`src/rtl/dac_path_pkg.sv`:
```
// dac_path_pkg: shared definitions for the DAC output path.
// Holds the upsampler state encoding, the offset-binary midscale helper
// and the legal range for the log2 upsample factor.
package dac_path_pkg;

  typedef enum logic [2:0] {
    IDLE,
    PRIME0,
    PRIME1,
    PRIME2,
    RUN
  } state_e;

  localparam int SAMPLE_RATE_MIN = 1;
  localparam int SAMPLE_RATE_MAX = 8;

  // Offset-binary zero: the code that sits in the middle of the range.
  function automatic int midscale(input int width);
    return 1 << (width - 1);
  endfunction

  function automatic bit sample_rate_legal(input int rate);
    return (rate >= SAMPLE_RATE_MIN) && (rate <= SAMPLE_RATE_MAX);
  endfunction

endpackage

```
`src/rtl/interp_mac.sv`:
```
// interp_mac: two-stage multiply/shift/add producing one straight-line point
// y = x0 + ((x1 - x0) * k) / 2^SAMPLE_RATE.
// Build option: LINEAR_UPSAMPLER_ROUND_EN adds half an LSB before the shift
// (round-half-up); without it the arithmetic shift floors. Latency is the same.
module interp_mac
  import dac_path_pkg::*;
#(
  parameter int DATAWIDTH   = 14,
  parameter int SAMPLE_RATE = 4
) (
  input  logic                   clk,
  input  logic                   rst,
  input  logic [DATAWIDTH-1:0]   x0,
  input  logic [DATAWIDTH-1:0]   x1,
  input  logic [SAMPLE_RATE-1:0] k,
  output logic [DATAWIDTH-1:0]   y
);

  localparam int PW = DATAWIDTH + 1 + SAMPLE_RATE;
  localparam logic [DATAWIDTH-1:0] MID = DATAWIDTH'(midscale(DATAWIDTH));
`ifdef LINEAR_UPSAMPLER_ROUND_EN
  localparam logic signed [PW-1:0] HALF = PW'(1 << (SAMPLE_RATE - 1));
`endif

  logic signed [DATAWIDTH:0] diff;
  logic signed [PW-1:0]      diff_ext;
  logic signed [PW-1:0]      k_ext;
  logic signed [PW-1:0]      p_d, p_q;
  logic [DATAWIDTH-1:0]      x0_d, x0_q;
  logic signed [PW-1:0]      p_adj;
  logic signed [PW-1:0]      p_shift;
  logic signed [PW-1:0]      x0_ext;
  logic [DATAWIDTH-1:0]      y_d, y_q;

  // Stage 1 inputs: signed slope times phase, x0 carried alongside.
  always_comb begin
    diff     = $signed({1'b0, x1}) - $signed({1'b0, x0});
    diff_ext = PW'(diff);
    k_ext    = PW'($signed({1'b0, k}));
    p_d      = diff_ext * k_ext;
    x0_d     = x0;
  end

  // Stage 2 input: scale the product back down and add it onto x0; the
  // result always lies between the two endpoints so it never wraps.
  always_comb begin
`ifdef LINEAR_UPSAMPLER_ROUND_EN
    p_adj   = p_q + HALF;
`else
    p_adj   = p_q;
`endif
    p_shift = p_adj >>> SAMPLE_RATE;
    x0_ext  = PW'($signed({1'b0, x0_q}));
    y_d     = DATAWIDTH'(x0_ext + p_shift);
  end

  // Pipeline registers; reset parks the output at midscale.
  always_ff @(posedge clk or negedge rst) begin
    if (!rst) begin
      p_q  <= '0;
      x0_q <= MID;
      y_q  <= MID;
    end else begin
      p_q  <= p_d;
      x0_q <= x0_d;
      y_q  <= y_d;
    end
  end

  assign y = y_q;

endmodule

```
`src/rtl/linear_upsampler.sv`:
```
// linear_upsampler: pops one offset-binary sample per 2^SAMPLE_RATE clocks
// from the sample FIFO and emits one interpolated point per clock.
// Build option: LINEAR_UPSAMPLER_ROUND_EN selects rounding in interp_mac.
module linear_upsampler
  import dac_path_pkg::*;
#(
  parameter int DATAWIDTH   = 14,
  parameter int SAMPLE_RATE = 4
) (
  input  logic                 clk,
  input  logic                 rst,
  input  logic                 ena,
  input  logic                 fifo_empty,
  input  logic [DATAWIDTH-1:0] dataIn,
  output logic                 rd_en,
  output logic [DATAWIDTH-1:0] inter_data,
  output logic                 data_valid,
  output logic                 underrun
);

  localparam logic [DATAWIDTH-1:0]   MID    = DATAWIDTH'(midscale(DATAWIDTH));
  localparam logic [SAMPLE_RATE-1:0] K_POP  = SAMPLE_RATE'((1 << SAMPLE_RATE) - 2);
  localparam logic [SAMPLE_RATE-1:0] K_LAST = SAMPLE_RATE'((1 << SAMPLE_RATE) - 1);

  if (!sample_rate_legal(SAMPLE_RATE)) begin : g_rate_check
    $error("linear_upsampler: SAMPLE_RATE must lie in 1..8");
  end

  state_e                 state_q, state_d;
  logic [SAMPLE_RATE-1:0] k_q, k_d;
  logic [DATAWIDTH-1:0]   x0_q, x0_d;
  logic [DATAWIDTH-1:0]   x1_q, x1_d;
  logic                   popped_q, popped_d;
  logic                   underrun_q, underrun_d;
  logic [1:0]             vld_q, vld_d;

  // Next-state logic: priming pops, then one pop per segment two phases
  // before the segment boundary so the data lands exactly at k = L-1.
  always_comb begin
    state_d    = state_q;
    k_d        = k_q;
    x0_d       = x0_q;
    x1_d       = x1_q;
    popped_d   = popped_q;
    underrun_d = underrun_q;
    rd_en      = 1'b0;
    vld_d      = {vld_q[0], state_q == RUN};
    case (state_q)
      IDLE: begin
        if (ena && !fifo_empty) state_d = PRIME0;
      end
      PRIME0: begin
        rd_en   = 1'b1;
        state_d = PRIME1;
      end
      PRIME1: begin
        x0_d     = dataIn;
        rd_en    = !fifo_empty;
        popped_d = !fifo_empty;
        state_d  = PRIME2;
      end
      PRIME2: begin
        x1_d    = popped_q ? dataIn : x0_q;
        k_d     = '0;
        state_d = RUN;
      end
      RUN: begin
        k_d = k_q + SAMPLE_RATE'(1);
        if (k_q == K_POP) begin
          rd_en    = !fifo_empty;
          popped_d = !fifo_empty;
          if (fifo_empty) underrun_d = 1'b1;
        end
        if (k_q == K_LAST) begin
          x0_d = x1_q;
          if (popped_q) x1_d = dataIn;
        end
      end
      default: state_d = IDLE;
    endcase
  end

  // Control and sample registers; reset returns to a quiet midscale output.
  always_ff @(posedge clk or negedge rst) begin
    if (!rst) begin
      state_q    <= IDLE;
      k_q        <= '0;
      x0_q       <= MID;
      x1_q       <= MID;
      popped_q   <= 1'b0;
      underrun_q <= 1'b0;
      vld_q      <= '0;
    end else begin
      state_q    <= state_d;
      k_q        <= k_d;
      x0_q       <= x0_d;
      x1_q       <= x1_d;
      popped_q   <= popped_d;
      underrun_q <= underrun_d;
      vld_q      <= vld_d;
    end
  end

  interp_mac #(
    .DATAWIDTH  (DATAWIDTH),
    .SAMPLE_RATE(SAMPLE_RATE)
  ) u_mac (
    .clk(clk),
    .rst(rst),
    .x0 (x0_q),
    .x1 (x1_q),
    .k  (k_q),
    .y  (inter_data)
  );

  assign data_valid = vld_q[1];
  assign underrun   = underrun_q;

endmodule
```
`config.mk`:
```
export PLATFORM = ihp-sg13g2
export DESIGN_NAME = linear_upsampler
export DESIGN_NICKNAME = d
export VERILOG_FILES = /design/src/rtl/dac_path_pkg.sv /design/src/rtl/interp_mac.sv /design/src/rtl/linear_upsampler.sv
export SDC_FILE = /design/constraint.sdc
export NUM_CORES = 1
export LEC_CHECK = 0
export ABC_CLOCK_PERIOD_IN_PS = 3600
export BUFFER_PORTS_ARGS = -buffer_cell sg13g2_buf_2
export CORE_ASPECT_RATIO = 0.7
export CORE_UTILIZATION = 27
export DETAILED_ROUTE_END_ITERATION = 7
export GPL_ROUTABILITY_DRIVEN = 1
export PLACE_DENSITY = 0.38
export SETUP_SLACK_MARGIN = 0.05
export SYNTH_ARGS = -nofsm -noshare
export SYNTH_HDL_FRONTEND = slang
export SYNTH_SLANG_ARGS = --single-unit
```
`constraint.sdc`:
```
create_clock -name clk -period 3.6 [get_ports clk]
set_input_delay 0.18 -clock clk [delete_from_list [all_inputs] [get_ports clk]]
set_output_delay 0.18 -clock clk [all_outputs]
set_load 0.02 [all_outputs]
```
==> results.cfg, run 1 <==
[sta]
setup_tns_ns = 0
rsz0062_at_grt = true
clock_skew_ns = 0.00998
setup_viol = 0
hold_ws_ns = 0.144
fmax_ghz = 0.295
slew_headroom_pct = 83.0
hold_violations = 0
layout_min_cycle_time_ns = 3.39
tightest_slew_ns = 0.427
fin_crit_sh_pct = 94.0
maxSlewViolCount = 0
setup_slack_ns = 0.215
drv_fanout = 1

[die]
start_util_pct = 27.4
taps = 0
rows = 51
ios = 35
fp.dieH_um = 231
core_sq_mm = 0.0538
die_area_sq_mm = 0.0725
die_x_um = 314

[placement]
place_congestion = 0.459
dpl.hpwl_um = 28900
pre_cts_ws_ns = -0.119
io_buffers = 34

[drt]
vias_per_cell = 6.47
drtIter0Drc = 311
detail_route.wl_per_cell_um = 28.1
vias = 8373
drcViolationCount = 0
ant_nets = 0
wl_um = 36400
first_pass_iters = 4

[job]
max-cap-violations = 0

[yosys]
yosys.area.top_type = dfrbpq_1
synthTopCellsByArea = dfrbpq_1 (27%), xnor2_1 (6.6%), o21ai_1 (6.6%), nor2_1 (5.4%), nand2_1 (5.3%)
synth_cells = 1135
synth_top_flop_cell = dfrbpq_1
netlist_area_sq_mm = 0.0147
synth_warnings = 1
synth_top_area_share_pct = 26.9
synth.distinct_cells = 39
avgSynthCellArea_sq_um = 13.0
ys_seq_area_share_pct = 26.9
syn_nets = 1153
ys_ff_latch = 81

[clocking]
clock_sinks = 81
htreeDepth = 4
cts_hold_buf = 0
cts_buffer_depth = 2
cts_buffers = 17
clockRootBuffer = buf_16
clk_latency_ns = 0.23
cts_tree = built
path_clk_slew_ns = 0.03

[grt]
grt_first_pass_wirelength_um = 55200
grt_start_max_net_pins = 17
overflow = 0
grt.total_usage_pct = 6.54
antenna_found_initial = 0
grt_pass1_vias = 8602

[worst_setup_path]
critical_path.max_stage_delay_ns = 0.22
crit_fanout = 8
rrSetupSlack_ns = 0.21
worst-path-buf-inv = 7
endpoint_kind = flop
crit_slowest_cell = nor4_2
worstSetupStartpointType = flop
critical_path_class = reg2reg
cp_common_cell = buf_1
cp_top_family = simple AND/OR/NAND/NOR gates
worstPathArrival_ns = 3.49
cp.required_ns = 3.70

[finish]
drive_gt1_share_pct = 11.4
n_antenna_cell = 0
nFillCells = 3716
syn_to_final_growth_pct = 12.3
nNetsFinal = 1299

[min_path]
min_path_type = in2reg

[status]
outcome = complete, but fails checks
violations = max-fanout violations
## path summary, 6_finish.rpt
path / from / end / cells past startpoint
max: x0_q[2] / u_mac.p_adj[16] / 25
min: fifo_empty / underrun / 3
max reg2reg: x0_q[2] / u_mac.p_adj[16] / 25
min reg2reg: vld_q[0] / vld_q[1] / 0
max in group asynchronous: rst / u_mac.y[0] / 4
min in group asynchronous: rst / x0_q[7] / 1
## cell usage in the layout (no fill, tap or decap), types with 28 or more instances in the layout
cell | Yosys | layout
buf_1 | 57 | 160
o21ai_1 | 107 | 107
inv_1 | 34 | 49
nand2b_1 | 38 | 38
nand2_1 | 107 | 105
xnor2_1 | 67 | 67
nand3_1 | 54 | 54
a221oi_1 | 28 | 28
dfrbpq_1 | 81 | 75
nor3_1 | 38 | 31
buf_2 | 11 | 57
mux2_1 | 31 | 31
a21oi_1 | 83 | 77
nor2_1 | 109 | 106
## metrics by stage
stage,utilization (%),instance area [sq um],std cells
CTS,29.4,15800,1222
floorplan,-,14700,1135
global placement,27.7,14900,1185
detailed placement,27.7,14900,1185
global route,30.8,16600,1294
finish,30.8,16600,1294
## final cells by class
class | count | area (sq um) | area share (%)
clock buffer | 17 | 771 | 4.66
timing repair buffer | 221 | 1750 | 10.6
sequential | 81 | 3980 | 24.0
clock inverter | 15 | 81.6 | 0.493
multi-input combinational | 925 | 9780 | 59.0
inverter | 35 | 196 | 1.18
## worst register-to-register path, stage by stage, from the launching register on
cell	delay [ns]
dfrbpq_2	0.21
nor2b_2	0.14
a221oi_1	0.06
a22oi_1	0.16
buf_4	0.17
o21ai_1	0.07
buf_2	0.11
buf_1	0.08
nor4_2	0.22
buf_1	0.13
o21ai_1	0.10
buf_1	0.09
and4_1	0.07
a221oi_1	0.11
xnor2_1	0.18
buf_1	0.12
a22oi_1	0.11
buf_1	0.11
or3_1	0.17
o21ai_1	0.05
nor4_1	0.08
nor4_2	0.17
a21oi_2	0.14
or2_1	0.13
a221oi_1	0.17
xnor2_1	0.12
## synth_stat cells (4+ instances only)
| library cell | n |
|---|---|
| xnor2_1 | 67 |
| and4_1 | 12 |
| inv_1 | 34 |
| buf_4 | 20 |
| buf_2 | 11 |
| nand3_1 | 54 |
| nor4_1 | 26 |
| nand2_1 | 107 |
| and3_1 | 12 |
| buf_8 | 4 |
| nand4_1 | 25 |
| a21oi_1 | 83 |
| a22oi_1 | 27 |
| nor3_1 | 38 |
| nor2_1 | 109 |
| nor2b_1 | 19 |
| a21oi_2 | 4 |
| dfrbpq_1 | 81 |
| nand2b_1 | 38 |
| or4_1 | 10 |
| a21o_1 | 17 |
| mux2_1 | 31 |
| nand3b_1 | 11 |
| nor4_2 | 6 |
| o21ai_1 | 107 |
| a221oi_1 | 28 |
| and2_1 | 26 |
| nor3_2 | 12 |
| or2_1 | 12 |
| xor2_1 | 27 |
| or3_1 | 6 |
| buf_1 | 57 |
## per-layer routing
metal / part of all wire [%] / wire length [um] / vias to the layer above / track usage, %
Metal1: - / - / 4359 / -
Metal3: 57 / 20700 / 117 / 14.0
Metal5: 0 / 0 / - / 0
Metal4: 1.2 / 436 / 0 / 0
Metal2: 42 / 15300 / 3897 / 11.8
## registers in the layout, summed over array words and instances, names as in the netlist
signal / cells
u_mac.y: 14
u_mac.x0_q: 14
x0_q: 14
state_q: 3
u_mac.p_adj: 14
x1_q: 14
underrun: 1
vld_q: 2
popped_q: 1
k_q: 4
## kinds of logic (layout without fill, tap and decap cells)
family                 Yosys count  after routing  synth area share [%]
multiplexers                    31             31                  3.81
buffers and inverters          129            288                  8.01
AO/OA/AOI/OAI                  267            267                  18.4
flip-flops                      81             81                  26.9
XOR/XNOR                        94             94                  9.25
AND/OR/NAND/NOR                533            533                  33.6
## timing repair
action                     in CTS  in global routing
setup buffers                   5                 72
pin swaps                       5                 64
gates cloned                    0                  0
setup endpoints to repair       2                  5
resized for setup               6                 43
Power of run 1 is not shown: default switching activity piles up to over one toggle a cycle in this logic, so the estimate is an artifact.
==> run 2, diff against run 1 <==
- CORE_MARGIN: not set -> 20
- CTS_BUF_LIST: not set -> sg13g2_buf_8
==> run 2 against run 1 <==
  * The flow still finishes with violations (max-fanout violations)
  * Non-clock buffer count grew 12
  * Wire length grew 1.6%
  * First-iteration DRC count grew 2.6%
  * Design area shrank 0.85%
  * Via count grew 0.21%
  * Worst hold slack lost 0.017 ns
  * Sequential share of layout area grew 0.16 points
  * Die area grew 3.8%
  * Critical path depth shrank 1
  * Sequential cell count is the same
  * Critical endpoint unchanged
  * Highest routed layer is now Metal5
==> results.cfg, run 2 (synthesis gave the netlist of run 1 again) <==
[finish]
drive_gt1_share_pct = 12.9
layout_common_cells = buf_1 (152), o21ai_1 (107), nor2_1 (106)
nNetsFinal = 1311
nFillCells = 3728
layout_commonest_cell = buf_1
n_antenna_cell = 0
syn_to_final_growth_pct = 11.3
fin_util_pct = 30.5

[status]
violations = max-fanout violations
outcome = complete, but fails checks

[sta]
hold_violations = 0
layout_min_cycle_time_ns = 3.37
rsz0062_at_grt = true
hold_ws_ns = 0.127
fmax_ghz = 0.297
fin_crit_sh_pct = 93.6
tightest_slew_ns = 0.374
drv_fanout = 1
setup_viol = 0
clock_skew_ns = 0.0135
slew_headroom_pct = 85.1
maxSlewViolCount = 0

[grt]
grt.total_usage_pct = 6.37
grt_first_pass_wirelength_um = 55400
grt_start_max_net_pins = 17
overflow = 0
grt_pass1_vias = 8572
antenna_found_initial = 0

[die]
ios = 35
taps = 0
die_x_um = 319
start_util_pct = 27.4
rows = 51
die_area_sq_mm = 0.0752
fp.dieH_um = 236
core_sq_mm = 0.0538

[clocking]
cts_tree = built
path_clk_slew_ns = 0.03
cts_buffers = 17
cts_buffer_depth = 2
clock_sinks = 81
clockRootBuffer = buf_8
clk_latency_ns = 0.25
htreeDepth = 4

[placement]
io_buffers = 34
place_congestion = 0.485
dpl.hpwl_um = 29200

[drt]
detail_route.wl_per_cell_um = 28.3
vias_per_cell = 6.42
drtIter0Drc = 319
wl_um = 37000
vias = 8391
ant_nets = 0
first_pass_iters = 4
drcViolationCount = 0

[worst_setup_path]
critical_path.max_stage_delay_ns = 0.23
cp.required_ns = 3.71
crit_slowest_cell = xor2_1
endpoint_kind = flop
worstPathArrival_ns = 3.48
critical_path_class = reg2reg
crit_fanout = 6
worstSetupStartpointType = flop
path_cells = inv_4 > a221oi_1 > a22oi_1 > buf_4 > buf_1 > nor3_2 > buf_2 > nor4_2 > buf_2 > nor3_2 > o21ai_1 > a21o_2 > a221oi_1 > xor2_1 > buf_1 > buf_1 > nand2_1 > a21oi_2 > nor4_2 > nor4_2 > a21oi_2 > or2_1 > a221oi_1 > xnor2_1

[job]
max-cap-violations = 0

[min_path]
min_path_type = in2reg
[run 2: cell types whose count changed in the layout (fill, tap and decap cells not counted), sizes merged]
cell / previous run / this run
buf: 238 / 250
[run 2: final cells by class]
type,instances,area (sq um),area share [%]
clock inverters,15,81.6,0.497
clock buffers,17,401,2.44
multi-input cells,925,9820,59.8
inverters,35,196,1.19
flip-flops and latches,81,3970,24.2
repair buffers,233,1940,11.8
[run 2: layer usage]
layer	GRT usage, %	wire [um]	vias up
Metal5	0	2	-
Metal4	0.0231	550	2
Metal3	13.4	21000	105
Metal1	-	-	4377
Metal2	11.8	15400	3907
[run 2: per-stage QoR]
step / TNS (ns) / setup WS, ns / cell area, sq um / std cells
after floorplan: 0 / 0.395 / 14700 / 1135
after global placement: -0.00764 / -0.00764 / 14900 / 1183
after detailed placement: -0.0205 / -0.0205 / 14900 / 1183
after CTS: 0 / 0.0503 / 15400 / 1222
after global routing: -0.162 / -0.0963 / 16400 / 1306
final: 0 / 0.230 / 16400 / 1306
[run 2: critical path: cells and delay by family (launching register included)]
kind | cells | cell delay, ns
compound gates | 8 | 1.23
buf+inv | 7 | 0.68
flops | 1 | 0.21
xor+xnor | 2 | 0.34
simple gates | 7 | 0.77
[run 2: final timing paths]
check	start	to	slack [ns]	cells past startpoint
worst max-delay path	x1_q[3]	u_mac.p_adj[16]	0.23	24
worst min-delay path	fifo_empty	underrun	0.13	3
worst max register to register	x1_q[3]	u_mac.p_adj[16]	0.23	24
worst min register to register	vld_q[0]	vld_q[1]	0.19	0
max in group asynchronous	rst	x1_q[0]	2.53	4
min in group asynchronous	rst	u_mac.y[10]	0.20	1
[run 2: repair_timing]
action | in CTS | in global routing
endpoints found under the hold margin | 0 | 0
endpoints found under the setup margin | 2 | 5
gates resized for setup | 5 | 54
pin swaps | 7 | 82
hold buffers | 0 | 0
setup buffers | 7 | 85
Power of run 2 is left out for the same reason.
==> run 3, diff against run 2 <==
- RECOVER_POWER: not set -> 50
- SLEW_MARGIN: not set -> 20
==> run 3 against run 2 <==
  * The run still ends with max-fanout violations unresolved
  * First-iteration DRC count up 2.2%
  * Non-clock buffer count unchanged
  * Count of clock-buffer cells in the layout unchanged
  * Wire length is essentially flat
  * Highest routed layer unchanged
  * Global-route usage is the same
  * Die area unchanged
  * Critical path depth is 1 lower
  * Core utilization down 0.067 points
  * Register-to-register slack about the same
  * Setup slack gained 0.0053 ns
  * Via count about the same
==> results.cfg, run 3 (synthesis gave the netlist of run 1 again) <==
[sta]
fmax_ghz = 0.297
fin_crit_sh_pct = 93.5
slew_headroom_pct = 85.1
hold_ws_ns = 0.128
drv_fanout = 1
clock_skew_ns = 0.0146
setup_viol = 0
setup_tns_ns = 0
maxSlewViolCount = 0
tightest_slew_ns = 0.374
layout_min_cycle_time_ns = 3.36
rsz0062_at_grt = true
hold_violations = 0

[job]
max-cap-violations = 0

[die]
die_area_sq_mm = 0.0752
start_util_pct = 27.4
die_x_um = 319
fp.dieH_um = 236
ios = 35
core_sq_mm = 0.0538
rows = 51
taps = 0

[worst_setup_path]
cp_common_cell = a221oi_1
critical_path.max_stage_delay_ns = 0.24
crit_slowest_cell = a221oi_1
reg2reg_from = x0_q[0]
cp-startpoint = x0_q[0]
cp_top_family = compound AO/OA/AOI/OAI gates
path_cells = nor2b_2 > a221oi_1 > a22oi_1 > buf_4 > buf_1 > nor3_2 > buf_2 > or4_1 > buf_8 > a221oi_1 > a22oi_1 > a221oi_1 > xor2_1 > buf_1 > buf_1 > nand2_1 > a21oi_2 > nor4_2 > nor4_2 > a21oi_2 > or2_1 > a221oi_1 > xnor2_1
endpoint_kind = flop
crit_fanout = 6
cp.required_ns = 3.71
worst-path-buf-inv = 6
worstPathArrival_ns = 3.47
worstSetupStartpointType = flop
critical_path_class = reg2reg

[drt]
vias = 8393
first_pass_iters = 4
detail_route.wl_per_cell_um = 28.3
drtIter0Drc = 326
ant_nets = 0
vias_per_cell = 6.43
drcViolationCount = 0
wl_um = 37000

[min_path]
min_path_type = in2reg
worstHoldStart = fifo_empty

[clocking]
cts_buffer_depth = 2
path_clk_slew_ns = 0.03
cts_tree = built
cts_buffers = 17
clk_latency_ns = 0.25
clock_sinks = 81
htreeDepth = 4
cts_hold_buf = 0
clockRootBuffer = buf_8

[finish]
fin_util_pct = 30.5
drive_gt1_share_pct = 11.4
seqCellArea_sq_mm = 0.00397
n_antenna_cell = 0
nNetsFinal = 1311
nFillCells = 3727
layout_commonest_cell = buf_1
layout_common_cells = buf_1 (171), o21ai_1 (107), nor2_1 (106)
syn_to_final_growth_pct = 11.1
multi_input_area_sq_mm = 0.00982

[placement]
dpl.hpwl_um = 29200
io_buffers = 34
place_congestion = 0.485

[grt]
grt_first_pass_wirelength_um = 55400
grt_pass1_vias = 8572
antenna_found_initial = 0
overflow = 0
grt_start_max_net_pins = 17
grt.total_usage_pct = 6.37

[status]
outcome = complete, but fails checks
violations = max-fanout violations
-- run 3: cell count changes in the layout (fill, tap and decap cells not counted) --
cell and change:
buf_1 +19, buf_2 -19, dfrbpq_1 +1, dfrbpq_2 -1
-- run 3: path summary, 6_finish.rpt --
kind,endpoint,depth (start not counted),slack (ns)
setup / recovery,u_mac.p_adj[16],23,0.24
hold / removal,underrun,3,0.13
setup reg to reg,u_mac.p_adj[16],23,0.24
hold reg to reg,vld_q[1],0,0.19
max in group asynchronous,x1_q[0],4,2.44
min in group asynchronous,u_mac.y[10],1,0.29
-- run 3: repair_timing --
item,in CTS,in global routing
setup endpoints to repair,2,5
resized for setup,5,54
setup buffers,7,85
gates cloned,0,0
pin swaps,7,82
-- run 3: per-layer routing --
layer	vias to the layer above	track usage [%]	wire length, um
Metal1	4375	-	-
Metal3	111	13.4	21000
Metal4	2	0.0231	564
Metal5	-	0	2
Metal2	3905	11.8	15400
-- run 3: area by class of cell --
class                   count  share of cell area, %
clock buffers              17                   2.45
flip-flops and latches     81                   24.2
multi-input cells         925                   60.0
clock inverters            15                  0.498
repair buffers            233                   11.7
inverters                  35                   1.20
-- run 3: tightest hold or removal path: stages --
cell	delay [ns]
buf_2	0.07
nand3_1	0.04
nand2b_1	0.05
-- run 3: through the flow --
stage / instances / instance area (sq um) / worst slack (ns)
3_3_place_gp: 1183 / 14900 / -0.00764
3_5_place_dp: 1183 / 14900 / -0.0205
2_1_floorplan: 1135 / 14700 / 0.395
5_1_grt: 1306 / 16400 / -0.0963
6_report: 1306 / 16400 / 0.235
4_1_cts: 1222 / 15400 / 0.0503
Power of run 3 is left out for the same reason.
